## src/rtl/relu_pkg.sv

```systemverilog
`default_nettype none
// ============================================================================
//  Module      : relu_pkg
//  Description : Shared types and constants for the ReLU backward-pass
//                controller: FSM state encoding, fp32 field constants and
//                the gate predicate used on the forward activation.
//  Revision    : 1.0 - initial release
// ============================================================================
package relu_pkg;

    // Explicit 2-bit encoding keeps the state register width fixed.
    typedef enum logic [1:0] {
        IDLE  = 2'd0,
        RUN   = 2'd1,
        DRAIN = 2'd2,
        DONE  = 2'd3
    } relu_state_t;

    localparam int          FP32_SIGN_BIT = 31;
    localparam logic [31:0] FP32_ZERO     = 32'h0000_0000;

    // Gate is open only for strictly positive encodings: sign clear and a
    // non-zero magnitude field. +0.0, -0.0, negatives and sign-set NaNs all
    // close it. Positive-sign NaN/Inf encodings count as positive.
    function automatic logic relu_gate_open(input logic [31:0] value);
        return !value[FP32_SIGN_BIT] &&
               (value[FP32_SIGN_BIT-1:0] != FP32_ZERO[FP32_SIGN_BIT-1:0]);
    endfunction

endpackage
`default_nettype wire

```

## src/rtl/relu_bwd_skid_fifo.sv

```systemverilog
`default_nettype none
// ============================================================================
//  Module      : relu_bwd_skid_fifo
//  Description : Synchronous first-word-fall-through FIFO. The head word,
//                empty flag and occupancy count are all driven directly from
//                flops. Simultaneous push and pop are both honoured.
//  Ports       : clk, reset      - clock, asynchronous active-high reset
//                push, push_data - write side (ignored when full, no pop)
//                pop             - consume head word (ignored when empty)
//                pop_data        - current head word
//                empty           - no words stored
//                count           - words stored, 0..DEPTH
//  Revision    : 1.0 - initial release
// ============================================================================
module relu_bwd_skid_fifo #(
    parameter int WIDTH = 32,
    parameter int DEPTH = 4
) (
    input  logic                     clk,
    input  logic                     reset,
    input  logic                     push,
    input  logic [WIDTH-1:0]         push_data,
    input  logic                     pop,
    output logic [WIDTH-1:0]         pop_data,
    output logic                     empty,
    output logic [$clog2(DEPTH):0]   count
);

    localparam int               PTR_W     = $clog2(DEPTH);
    localparam int               CNT_W     = PTR_W + 1;
    localparam logic [CNT_W-1:0] C_FULL    = CNT_W'(DEPTH);
    localparam logic [CNT_W-1:0] C_ONE     = CNT_W'(1);
    localparam logic [PTR_W-1:0] C_PTR_ONE = PTR_W'(1);

    logic [WIDTH-1:0] r_mem [DEPTH];
    logic [PTR_W-1:0] r_wr_ptr;
    logic [PTR_W-1:0] r_rd_ptr;
    logic [PTR_W-1:0] w_rd_ptr_nxt;
    logic [CNT_W-1:0] r_count;
    logic [CNT_W-1:0] w_count_nxt;
    logic [WIDTH-1:0] r_head;
    logic             r_empty;
    logic             w_do_push;
    logic             w_do_pop;

    always_comb begin
        w_do_pop     = pop && !r_empty;
        // A full FIFO can still accept a word when the head leaves this cycle.
        w_do_push    = push && ((r_count != C_FULL) || w_do_pop);
        w_rd_ptr_nxt = r_rd_ptr + C_PTR_ONE;
        w_count_nxt  = r_count;
        case ({w_do_push, w_do_pop})
            2'b10:   w_count_nxt = r_count + C_ONE;
            2'b01:   w_count_nxt = r_count - C_ONE;
            default: w_count_nxt = r_count;
        endcase
    end

    // Storage needs no reset: only locations behind valid pointers are read.
    always_ff @(posedge clk) begin
        if (w_do_push) begin
            r_mem[r_wr_ptr] <= push_data;
        end
    end

    always_ff @(posedge clk or posedge reset) begin
        if (reset) begin
            r_wr_ptr <= '0;
            r_rd_ptr <= '0;
            r_count  <= '0;
            r_empty  <= 1'b1;
            r_head   <= '0;
        end else begin
            r_count <= w_count_nxt;
            r_empty <= (w_count_nxt == '0);
            if (w_do_push) begin
                r_wr_ptr <= r_wr_ptr + C_PTR_ONE;
            end
            if (w_do_pop) begin
                r_rd_ptr <= w_rd_ptr_nxt;
            end
            // Head register mirrors r_mem[r_rd_ptr]. On a pop the successor is
            // already in storage when at least two words are held; otherwise
            // the only candidate is the word being pushed this cycle.
            if (w_do_pop) begin
                if (r_count != C_ONE) begin
                    r_head <= r_mem[w_rd_ptr_nxt];
                end else if (w_do_push) begin
                    r_head <= push_data;
                end
            end else if (r_empty && w_do_push) begin
                r_head <= push_data;
            end
        end
    end

    assign pop_data = r_head;
    assign empty    = r_empty;
    assign count    = r_count;

endmodule
`default_nettype wire

```

## src/rtl/relu_backward_ctrl.sv

```systemverilog
`default_nettype none
// ============================================================================
//  Module      : relu_backward_ctrl
//  Description : Sequences the ReLU backward pass over one buffer of fp32
//                elements: reads bottom_data[i] and top_diff[i], gates the
//                gradient on the sign/magnitude of the forward input and
//                writes bottom_diff[i] through a small skid FIFO.
//  Ports       : clk, reset                 - clock, async active-high reset
//                start, len, src_base,
//                dst_base                   - job request (sampled in IDLE)
//                busy, done                 - job status / completion pulse
//                rd_en, rd_addr             - shared read port to both buffers
//                bottom_rdata, top_rdata    - read data, 1 cycle after rd_en
//                wr_valid, wr_ready,
//                wr_addr, wr_data           - gradient write port
//  Revision    : 1.0 - initial release
// ============================================================================
module relu_backward_ctrl
    import relu_pkg::*;
#(
    parameter int          ADDR_W         = 10,
    parameter int          CNT_W          = 9,
    parameter int          FIFO_DEPTH     = 4,
    parameter logic [31:0] NEGATIVE_SLOPE = 32'h0
) (
    input  logic              clk,
    input  logic              reset,
    input  logic              start,
    input  logic [CNT_W-1:0]  len,
    input  logic [ADDR_W-1:0] src_base,
    input  logic [ADDR_W-1:0] dst_base,
    output logic              busy,
    output logic              done,
    output logic              rd_en,
    output logic [ADDR_W-1:0] rd_addr,
    input  logic [31:0]       bottom_rdata,
    input  logic [31:0]       top_rdata,
    output logic              wr_valid,
    input  logic              wr_ready,
    output logic [ADDR_W-1:0] wr_addr,
    output logic [31:0]       wr_data
);

    localparam int               FC_W        = $clog2(FIFO_DEPTH) + 1;
    localparam int               OCC_W       = FC_W + 1;
    localparam logic [OCC_W-1:0] C_OCC_LIMIT = OCC_W'(FIFO_DEPTH);
    localparam logic [FC_W-1:0]  C_FC_ONE    = FC_W'(1);
    localparam logic [CNT_W-1:0] C_CNT_ONE   = CNT_W'(1);

    relu_state_t       r_state;
    relu_state_t       w_state_nxt;

    logic [CNT_W-1:0]  r_len;
    logic [ADDR_W-1:0] r_src_base;
    logic [ADDR_W-1:0] r_dst_base;
    logic [CNT_W-1:0]  r_rd_idx;
    logic [CNT_W-1:0]  r_wr_idx;
    logic              r_inflight;
    logic              r_done;

    logic              w_accept;
    logic              w_rd_en;
    logic              w_last_rd;
    logic              w_pop;
    logic              w_drain_exit;
    logic              w_finish;
    logic [OCC_W-1:0]  w_occupancy;
    logic [31:0]       w_gated;

    logic              w_fifo_empty;
    logic [FC_W-1:0]   w_fifo_count;
    logic [31:0]       w_fifo_head;

    // ------------------------------------------------------------------
    // Control decode
    // ------------------------------------------------------------------
    always_comb begin
        // r_done still high means the previous job is in its status cycle.
        w_accept     = start && (r_state == IDLE) && !r_done;
        // Reserve FIFO space for every read in flight so the unconditional
        // push of returning data can never overflow.
        w_occupancy  = {1'b0, w_fifo_count} + OCC_W'(r_inflight);
        w_rd_en      = (r_state == RUN) && (w_occupancy < C_OCC_LIMIT);
        w_last_rd    = w_rd_en && (r_rd_idx == (r_len - C_CNT_ONE));
        w_pop        = !w_fifo_empty && wr_ready;
        // The last write handshake may be the one happening right now.
        w_drain_exit = !r_inflight &&
                       (w_fifo_empty || ((w_fifo_count == C_FC_ONE) && w_pop));
        // A zero-length job completes in DONE itself, so its pulse lands one
        // cycle after DONE is entered; a normal job pulses as DONE is entered.
        w_finish     = ((r_state == DRAIN) && w_drain_exit) ||
                       ((r_state == DONE) && (r_len == '0));
        w_gated      = relu_gate_open(bottom_rdata) ? top_rdata : NEGATIVE_SLOPE;
    end

    // ------------------------------------------------------------------
    // FSM: state register
    // ------------------------------------------------------------------
    always_ff @(posedge clk or posedge reset) begin
        if (reset) begin
            r_state <= IDLE;
        end else begin
            r_state <= w_state_nxt;
        end
    end

    // ------------------------------------------------------------------
    // FSM: next-state logic
    // ------------------------------------------------------------------
    always_comb begin
        w_state_nxt = r_state;
        case (r_state)
            IDLE: begin
                if (w_accept) begin
                    w_state_nxt = (len == '0) ? DONE : RUN;
                end
            end
            RUN: begin
                if (w_last_rd) begin
                    w_state_nxt = DRAIN;
                end
            end
            DRAIN: begin
                if (w_drain_exit) begin
                    w_state_nxt = DONE;
                end
            end
            DONE: begin
                w_state_nxt = IDLE;
            end
            default: begin
                w_state_nxt = IDLE;
            end
        endcase
    end

    // ------------------------------------------------------------------
    // FSM: outputs
    // ------------------------------------------------------------------
    always_comb begin
        rd_en    = w_rd_en;
        rd_addr  = r_src_base + ADDR_W'(r_rd_idx);
        busy     = (r_state != IDLE) || r_done;
        done     = r_done;
        wr_valid = !w_fifo_empty;
        wr_addr  = r_dst_base + ADDR_W'(r_wr_idx);
        wr_data  = w_fifo_head;
    end

    // ------------------------------------------------------------------
    // Job registers, index counters and read-in-flight flag
    // ------------------------------------------------------------------
    always_ff @(posedge clk or posedge reset) begin
        if (reset) begin
            r_len      <= '0;
            r_src_base <= '0;
            r_dst_base <= '0;
            r_rd_idx   <= '0;
            r_wr_idx   <= '0;
            r_inflight <= 1'b0;
            r_done     <= 1'b0;
        end else begin
            r_inflight <= w_rd_en;
            r_done     <= w_finish;
            if (w_accept) begin
                r_len      <= len;
                r_src_base <= src_base;
                r_dst_base <= dst_base;
                r_rd_idx   <= '0;
                r_wr_idx   <= '0;
            end else begin
                if (w_rd_en) begin
                    r_rd_idx <= r_rd_idx + C_CNT_ONE;
                end
                if (w_pop) begin
                    r_wr_idx <= r_wr_idx + C_CNT_ONE;
                end
            end
        end
    end

    // ------------------------------------------------------------------
    // Output skid FIFO: gated data enters one cycle after each read
    // ------------------------------------------------------------------
    relu_bwd_skid_fifo #(
        .WIDTH (32),
        .DEPTH (FIFO_DEPTH)
    ) u_skid_fifo (
        .clk       (clk),
        .reset     (reset),
        .push      (r_inflight),
        .push_data (w_gated),
        .pop       (w_pop),
        .pop_data  (w_fifo_head),
        .empty     (w_fifo_empty),
        .count     (w_fifo_count)
    );

endmodule
`default_nettype wire

```

## config.mk

```make
export PLATFORM = asap7
export DESIGN_NAME = relu_backward_ctrl
export DESIGN_NICKNAME = d
export VERILOG_FILES = /design/src/rtl/relu_pkg.sv /design/src/rtl/relu_bwd_skid_fifo.sv /design/src/rtl/relu_backward_ctrl.sv
export SDC_FILE = /design/constraint.sdc
export NUM_CORES = 1
export LEC_CHECK = 0
export BUFFER_PORTS_ARGS = -buffer_cell BUFx2_ASAP7_75t_R
export CAP_MARGIN = 20
export CORE_MARGIN = 1.5
export CORE_UTILIZATION = 50
export CORNER = TC
export CTS_BUF_LIST = BUFx8_ASAP7_75t_R
export CTS_CLUSTER_SIZE = 28
export DETAILED_ROUTE_END_ITERATION = 10
export PLACE_DENSITY_LB_ADDON = 0.05
export SLEW_MARGIN = 20
export SYNTH_ARGS = -nofsm -noshare
export SYNTH_HDL_FRONTEND = slang
export SYNTH_SLANG_ARGS = --single-unit
```

## constraint.sdc

```tcl
# times in ps, capacitances in fF
create_clock -name clk -period 650 [get_ports clk]
set_input_delay 130 -clock clk [delete_from_list [all_inputs] [get_ports clk]]
set_output_delay 130 -clock clk [all_outputs]
set_load 1 [all_outputs]
```

==> flow_metrics.tcl, run 1 <==
set metrics [dict create \
    status "complete, no violations" \
    power_mw 2.421 \
    final_area_um2 189.6 \
    grt_pass1_vias 10400 \
    fmax_ghz 1.648 \
    cts_hold_buf 0 \
    reg2reg_slack_ps 244 \
    end_kind "output port" \
    synth_seq_area_share_pct 42.74 \
    relSlewSlack_pct 28.89 \
    fp.dieArea_um2 455.1 \
    synthTopCellsByArea "DFFHQNx1 (22%), DFFASRHQNx1 (21%), NAND2x1 (8.7%), OA21x2 (7.8%), AO21x1 (7.5%)" \
    r2r_cells 7 \
    maxCapViolations 0 \
    rows 67 \
    cts_max_level 1 \
    crit_path_start_kind "flip-flop" \
    path_class "flip-flop to output port" \
    die_w_um 21.33 \
    cts_resized 0 \
    r2r_start "u_skid_fifo.empty" \
    powerDensity_mw_per_mm2 12770 \
    cts-root-buf "BUFx8" \
    numCtsBuffers 28 \
    gp_congestion 0.5429 \
    dp.cells 1589 \
    syn_area_um2 168.0 \
    vdd_drop_max_v 0.003789 \
    diodes 0 \
    clkTransAtPathRegs_ps 15 \
    ys.flop_type "DFFHQNx1" \
    holdWs_ps 65.73 \
    vias 11410 \
    clock-skew-final_ps 4.917 \
    leakage_nw 143.3 \
    cts_setup_buffers 0 \
    drive_gt1_share_pct 33.97 \
    grt_pass1_wl_mm 5.348 \
    synth_top_area_share_pct 22.21 \
    fin_crit_sh_pct 93.35 \
    hold_start "u_skid_fifo.r_mem[0][19]" \
    grt_usage_pct 8.776 \
    hold_end "u_skid_fifo.r_mem[0][19]" \
    arrival_ps 477 \
    layout.nets 1588 \
    cp_max_fo 6 \
    antenna_left 0 \
    syn_inst 1290 \
    viasPerCell 6.953 \
    clock_sinks 219 \
    clk_path_buf_depth 3 \
    finalSetupTns_ps 0 \
    fin_crit_ps 606.8 \
    dp_hpwl_mm 2.136 \
    synth_commonest_cells "NAND2x1 (167), INVx1 (158), AO21x1 (145)" \
    grt-ovfl-total 0 \
    regToRegEndpoint "u_skid_fifo.r_mem[3][27]" \
    synth_warnings 1 \
    drc 0 \
    finalMaxSlewViolations 0 \
    setup_violations 0 \
    wl_mm 3.382 \
    required_ps 520 \
    grt_max_degree 131 \
    synth_top_cell_by_area "DFFHQNx1" \
    rsz0062_at_grt "no" \
    fin_cells 1641 \
    clkLatencyLatePin_ps 83 \
    async_flop_share_pct 41.55 \
    ys_ff_latch 219 \
    placedInstanceArea_um2 181.8 \
    boundaryPins 153 \
    worstMarginPinSlew_ps 227.6 \
    core_um2 331.2 \
    hold_class "flip-flop to flip-flop" \
    area_growth_pct 12.83 \
    hold_viol 0 \
    drt-initial-drc-count 231 \
    hold_path_depth 2 \
    yosysMostFrequentCell "NAND2x1" \
    first_pass_iters 4 \
    cts_tree "done" \
    initial_utilization_pct 50.75 \
    avgSynthCellArea_um2 0.1303 \
    ys_types 34 \
    fill_cells 1829 \
    portBuffers 152 \
    routedWlPerCell_um 2.061 \
    die_h_um 21.33 \
]
metal layers:
layer | part of all wire [%] | GRT usage, % | routed length [um] | vias up
M5 | 4.3 | 2.438 | 145 | 0
M7 | 0 | 0 | 0 | -
M3 | 45 | 16.49 | 1536 | 493
M4 | 6.9 | 1.806 | 232 | 131
M1 | - | - | - | 4535
M6 | 0 | 0 | 0 | 0
M2 | 43 | 22.31 | 1468 | 6251
critical path, cell delays in order (launching register included):
cell and delay [ps]:
DFFASRHQNx1 82, NOR2x1 23, FAx1 26, INVx1 20, FAx1 33, MAJx2 40, OA221x2 33, OR2x2 27
MAJx2 29, MAJx2 28, XOR2x2 33, BUFx2 18
layout make-up:
type / instances / area, um2 / area share (%)
multi-input cells: 818 / 82.36 / 43.44
flip-flops and latches: 219 / 71.82 / 37.88
repair buffers: 171 / 13.62 / 7.182
inverters: 158 / 6.940 / 3.660
clock buffers: 33 / 5.774 / 3.045
tie cells: 91 / 3.980 / 2.099
well taps: 134 / 3.907 / 2.061
clock inverters: 17 / 1.210 / 0.6382
worst max-delay path by stage:
stage / startpoint / endpoint / slack (ps)
final: r_rd_idx[0] / rd_addr[9] / 43
after global routing: r_rd_idx[0] / rd_addr[9] / 28
after CTS: r_wr_idx[0] / wr_addr[9] / 42
after detailed placement: r_wr_idx[0] / wr_addr[9] / 134
after global placement: r_wr_idx[0] / wr_addr[9] / 138
after floorplan: r_wr_idx[0] / wr_addr[9] / 166
report_power, final:
| group | switching [mW] | internal (mW) | total (mW) | leakage [nW] |
|---|---|---|---|---|
| Combinational | 0.521 | 0.697 | 1.22 | 89.2 |
| Clock | 0.150 | 0.178 | 0.328 | 8.76 |
| Sequential | 0.172 | 0.703 | 0.875 | 45.3 |
| Total | 0.843 | 1.58 | 2.42 | 143 |
cells in the final DEF, fill, tap and decap left out, types with 2 or more instances in the layout:
cell         count
OA211x2         66
AND2x2          19
NOR2x1          71
OR5x1            4
FAx1             4
INVx1          166
BUFx24           2
OA22x2           4
OR2x2            7
AND4x1           2
OA21x2         128
BUFx3           14
OA221x2          3
OR4x1           14
OAI21x1          8
DFFASRHQNx1     91
BUFx6f           3
BUFx8           33
NAND2x1        167
XNOR2x2         31
AO21x1         144
INVx3            5
DFFHQNx1       128
OR3x1            9
MAJx2           15
AOI21x1          2
XOR2x2          24
INVx2            2
TIEHIx1         91
BUFx2          152
AO22x1           2
AND5x1           3
AND3x1          84
cells by family after synthesis:
kind of cell               Yosys count  share of synthesized area, %
xor gates and xnor gates            56                         5.353
and+or+nand+nor                    382                         20.20
AOI/OAI and AO/OA                  361                         21.79
buffers and inverters              252                         8.234
DFF                                219                         42.74
other                                1                       0.02603
adders and majority gates           19                         1.657
stage by stage:
step                      utilization [%]  setup slack, ps
final                               57.26            43.23
after CTS                           56.99            41.72
after detailed placement            54.88            133.6
after floorplan                         -            165.6
after global placement              54.88            137.9
after global routing                57.26            27.78
flip-flops by register name (all words and copies together), names as in the netlist:
| register | flops |
|---|---|
| u_skid_fifo.empty | 1 |
| u_skid_fifo.count | 3 |
| r_len | 9 |
| r_state | 2 |
| u_skid_fifo.r_mem | 128 |
| r_src_base | 10 |
| r_inflight | 1 |
| r_dst_base | 10 |
| done | 1 |
| u_skid_fifo.r_rd_ptr | 2 |
| u_skid_fifo.pop_data | 32 |
| u_skid_fifo.r_wr_ptr | 2 |
| r_rd_idx | 9 |
| r_wr_idx | 9 |
Power figures use the tool's default switching activity.
==> run 2: changes to the inputs <==
- CTS_CLUSTER_SIZE: 28 -> not set
- clock period: 650 -> 690 ps (I/O delays scaled with it)
==> flow_metrics.tcl, run 2 (same netlist as run 1, synthesis figures left out) <==
set metrics [dict create \
    final_common_cell "INVx1" \
    cp_slowest_cell "DFFASRHQNx1" \
    leakage_nw 144.0 \
    hold_path_depth 2 \
    dp.cells 1588 \
    r2r_start "u_skid_fifo.empty" \
    layout.nets 1589 \
    cts_tree "done" \
    clock_sinks 219 \
    fin_crit_ps 609.6 \
    cts_resized 0 \
    worstMarginPinSlew_ps 230.8 \
    viasPerCell 7.000 \
    fin_cells 1644 \
    drt-initial-drc-count 165 \
    cp_max_fo 6 \
    hold_end "u_skid_fifo.r_mem[0][19]" \
    cts_setup_buffers 0 \
    antenna_left 0 \
    grt-ovfl-total 0 \
    end_kind "output port" \
    diodes 0 \
    drc 0 \
    cp_top_family "adder cells" \
    placedInstanceArea_um2 181.6 \
    vdd_drop_max_v 0.004304 \
    holdWs_ps 65.68 \
    drive_gt1_share_pct 33.77 \
    grt_usage_pct 8.875 \
    gp_congestion 0.5410 \
    initial_utilization_pct 50.75 \
    pre_cts_slack_ps 166.2 \
    core_um2 331.2 \
    area_growth_pct 12.89 \
    relSlewSlack_pct 27.87 \
    routedWlPerCell_um 2.079 \
    final_area_um2 189.7 \
    grt_pass1_vias 10530 \
    die_h_um 21.33 \
    crit_path_start_kind "flip-flop" \
    finalMaxSlewViolations 0 \
    clkTransAtPathRegs_ps 15 \
    fill_cells 1947 \
    fp.dieArea_um2 455.1 \
    boundaryPins 153 \
    path_class "flip-flop to output port" \
    grt_max_degree 131 \
    rows 67 \
    fmax_ghz 1.641 \
    arrival_ps 472 \
    powerDensity_mw_per_mm2 12050 \
    cp_cell_sequence "NOR2x1, FAx1, INVx1, FAx1, MAJx2, OA221x2, OR2x2, MAJx2, MAJx2, XOR2x2, BUFx2" \
    required_ps 552 \
    mostFrequentLayoutCells "INVx1 (171), NAND2x1 (167), BUFx2 (152), AO21x1 (144)" \
    die_w_um 21.33 \
    clkLatencyLatePin_ps 85 \
    first_pass_iters 3 \
    maxCapViolations 0 \
    globalRoutem3Util_pct 17.34 \
    hold_class "flip-flop to flip-flop" \
    largest-register "u_skid_fifo.r_mem" \
    vias 11510 \
    fin_crit_sh_pct 88.34 \
    slowest_delay_ps 84 \
    crit_path_frequent_cell "MAJx2" \
    gr-usage-m4_pct 1.840 \
    rsz0062_at_grt "no" \
    finalSetupTns_ps 0 \
    setup_violations 0 \
    grt_pass1_wl_mm 5.402 \
    clock-skew-final_ps 6.438 \
    m2_usage_pct 22.00 \
    hold_start "u_skid_fifo.r_mem[0][19]" \
    largest_register_ff_count 128 \
    cts_max_level 1 \
    regToRegEndpoint "u_skid_fifo.r_mem[0][20]" \
    r2r_cells 5 \
    grt-busiest-layer "M2" \
    reg2reg_slack_ps 270 \
    numCtsBuffers 28 \
    portBuffers 152 \
    clk_path_buf_depth 3 \
    cts_hold_buf 0 \
    wl_mm 3.418 \
    cts-root-buf "BUFx8" \
    hold_viol 0 \
    fin_ws_ps 80.45 \
    dp_hpwl_mm 2.111 \
    status "complete, no violations" \
    cp_num_buf_inv 2 \
]
## run 2: power by group
group | internal, mW | switching, mW | total [mW]
Combinational | 0.657 | 0.491 | 1.15
Sequential | 0.662 | 0.163 | 0.825
Clock | 0.175 | 0.138 | 0.313
Total | 1.49 | 0.791 | 2.29
## run 2: layer usage
metal  wire length [um]  vias up
M7                    0        -
M5                  137        0
M1                    -     4538
M6                    0        0
M2                 1457     6336
M4                  236      133
M3                 1587      501
## run 2: how the worst max path moves through the flow
stage                            from         end  slack [ps]  cells past startpoint
after floorplan           r_wr_idx[0]  wr_addr[9]         198                     11
after CTS                 r_wr_idx[0]  wr_addr[9]          75                     11
after global placement    r_wr_idx[0]  wr_addr[9]         170                     11
after detailed placement  r_wr_idx[0]  wr_addr[9]         166                     11
after global routing      r_wr_idx[0]  wr_addr[9]          61                     11
final                     r_wr_idx[0]  wr_addr[9]          80                     11
## run 2: final cells by class
| type | count | area (um2) | area share [%] |
|---|---|---|---|
| Clock buffer | 35 | 6.124 | 3.228 |
| Clock inverter | 17 | 0.8165 | 0.4304 |
| Inverter | 158 | 6.940 | 3.658 |
| Multi-Input combinational cell | 818 | 82.36 | 43.41 |
| Sequential cell | 219 | 71.82 | 37.86 |
| Tap cell | 134 | 3.907 | 2.060 |
| Tie cell | 91 | 3.980 | 2.098 |
| Timing Repair Buffer | 172 | 13.76 | 7.255 |
## run 2: stage by stage
| step | util (%) | total power, mW |
|---|---|---|
| 6_report | 57.29 | 2.285 |
| 4_1_cts | 56.94 | 2.287 |
| 3_5_place_dp | 54.84 | 1.974 |
| 2_1_floorplan | - | 1.799 |
| 3_3_place_gp | 54.84 | 1.970 |
| 5_1_grt | 57.29 | 2.378 |
## run 2: worst reg2reg max path, delay by kind of cell, from the launching register on
| kind | cells | stage delay, ps |
|---|---|---|
| AND/OR/NAND/NOR | 3 | 207 |
| flip-flops | 1 | 82 |
| AO/OA/AOI/OAI | 1 | 46 |
| buffers and inverters | 1 | 72 |
==> run 3: changes to the inputs <==
- BUFFER_PORTS_ARGS: -buffer_cell BUFx2_ASAP7_75t_R -> -buffer_cell BUFx4_ASAP7_75t_R
==> flow_metrics.tcl, run 3 (same netlist as run 1, synthesis figures left out) <==
set metrics [dict create \
    fin_ws_ps 75.81 \
    power_mw 2.310 \
    finalSetupTns_ps 0 \
    cts_max_level 1 \
    cts_setup_buffers 0 \
    grt_pass1_wl_mm 5.393 \
    viasPerCell 7.026 \
    largest-register "u_skid_fifo.r_mem" \
    largest_register_ff_count 128 \
    die_w_um 21.33 \
    wl_mm 3.378 \
    path_class "flip-flop to output port" \
    portBuffers 152 \
    fin_crit_ps 614.2 \
    fill_cells 1817 \
    fp.dieArea_um2 455.1 \
    register_area_um2 71.82 \
    layout.nets 1585 \
    core_um2 331.2 \
    cts_hold_buf 0 \
    holdWs_ps 65.66 \
    drt-initial-drc-count 246 \
    numCtsBuffers 28 \
    clkTransAtPathRegs_ps 15 \
    regToRegEndpoint "u_skid_fifo.r_mem[3][21]" \
    clk_path_buf_depth 3 \
    final_area_um2 192.7 \
    routedWlPerCell_um 2.061 \
    multi_input_area_um2 82.36 \
    vias 11520 \
    hold_viol 0 \
    worstMarginPinSlew_ps 240.5 \
    dp.cells 1586 \
    maxCapViolations 0 \
    cts_tree "done" \
    clock_sinks 219 \
    fmax_ghz 1.628 \
    fin_cells 1639 \
    rsz0062_at_grt "no" \
    finalMaxSlewViolations 0 \
    grt-ovfl-total 0 \
    rows 67 \
    drc 0 \
    clock-skew-final_ps 5.185 \
    grt_pass1_vias 10580 \
    gp_congestion 0.5440 \
    status "complete, no violations" \
    placedInstanceArea_um2 186.1 \
    first_pass_iters 4 \
    reg2reg_slack_ps 270 \
    hold_class "flip-flop to flip-flop" \
    powerDensity_mw_per_mm2 11990 \
    dp_hpwl_mm 2.140 \
    r2r_start "u_skid_fifo.empty" \
    r2r_cells 7 \
    final_common_cell "INVx1" \
    die_h_um 21.33 \
    vdd_drop_max_v 0.003911 \
    arrival_ps 476 \
    cts-root-buf "BUFx8" \
    diodes 0 \
    cp_max_fo 6 \
    cts_resized 0 \
    boundaryPins 153 \
    hold_start "u_skid_fifo.r_mem[0][28]" \
    area_growth_pct 14.67 \
    pre_cts_slack_ps 161.2 \
    grt_max_degree 130 \
    setup_violations 0 \
    utilization_pct 58.19 \
    required_ps 552 \
    end_kind "output port" \
    fin_crit_sh_pct 89.01 \
    initial_utilization_pct 50.75 \
    grt_usage_pct 8.812 \
    relSlewSlack_pct 24.86 \
    hold_end "u_skid_fifo.r_mem[0][28]" \
    leakage_nw 149.7 \
    hold_path_depth 2 \
    clkLatencyLatePin_ps 83 \
    antenna_left 0 \
    drive_gt1_share_pct 33.49 \
    mostFrequentLayoutCells "INVx1 (172), NAND2x1 (167), BUFx4 (152), AO21x1 (144)" \
    crit_path_start_kind "flip-flop" \
]
-- run 3: changes by cell type in the layout (fill, tap and decap cells not counted), sizes merged --
cell  delta
BUF      -9
INV      +4
-- run 3: worst max-delay path: stages (launching register included) --
cell         delay [ps]
DFFASRHQNx1          84
NOR2x1               24
FAx1                 26
INVx1                20
FAx1                 29
MAJx2                39
OA221x2              33
OR2x2                26
MAJx2                29
MAJx2                28
XOR2x2               33
BUFx4                23
-- run 3: layout make-up --
| cell class | instances | area share, % |
|---|---|---|
| Inverter | 158 | 3.601 |
| Tap cell | 134 | 2.028 |
| Tie cell | 91 | 2.066 |
| Clock inverter | 21 | 0.5523 |
| Timing Repair Buffer | 168 | 9.019 |
| Clock buffer | 30 | 2.724 |
| Multi-Input combinational cell | 818 | 42.74 |
| Sequential cell | 219 | 37.27 |
-- run 3: where the power goes --
group,switching (mW),internal (mW)
Sequential,0.163,0.662
Clock,0.138,0.153
Combinational,0.489,0.705
-- run 3: metal layers --
layer	wire length (um)	vias to the layer above	GRT usage (%)	part of all wire, %
M3	1570	537	17.15	46
M2	1412	6303	21.81	42
M7	0	-	0	0
M4	261	146	1.746	7.7
M1	-	4530	-	-
M6	0	0	0	0
M5	133	0	2.367	3.9
-- run 3: worst max-delay path by stage --
stage	from	end	slack, ps	cells past startpoint
finish	r_wr_idx[0]	wr_addr[9]	76	11
global route	r_rd_idx[0]	rd_addr[9]	56	11
CTS	r_wr_idx[0]	wr_addr[9]	70	11
detailed placement	r_wr_idx[0]	wr_addr[9]	161	11
global placement	r_wr_idx[0]	wr_addr[9]	165	11
floorplan	r_wr_idx[0]	wr_addr[9]	198	11
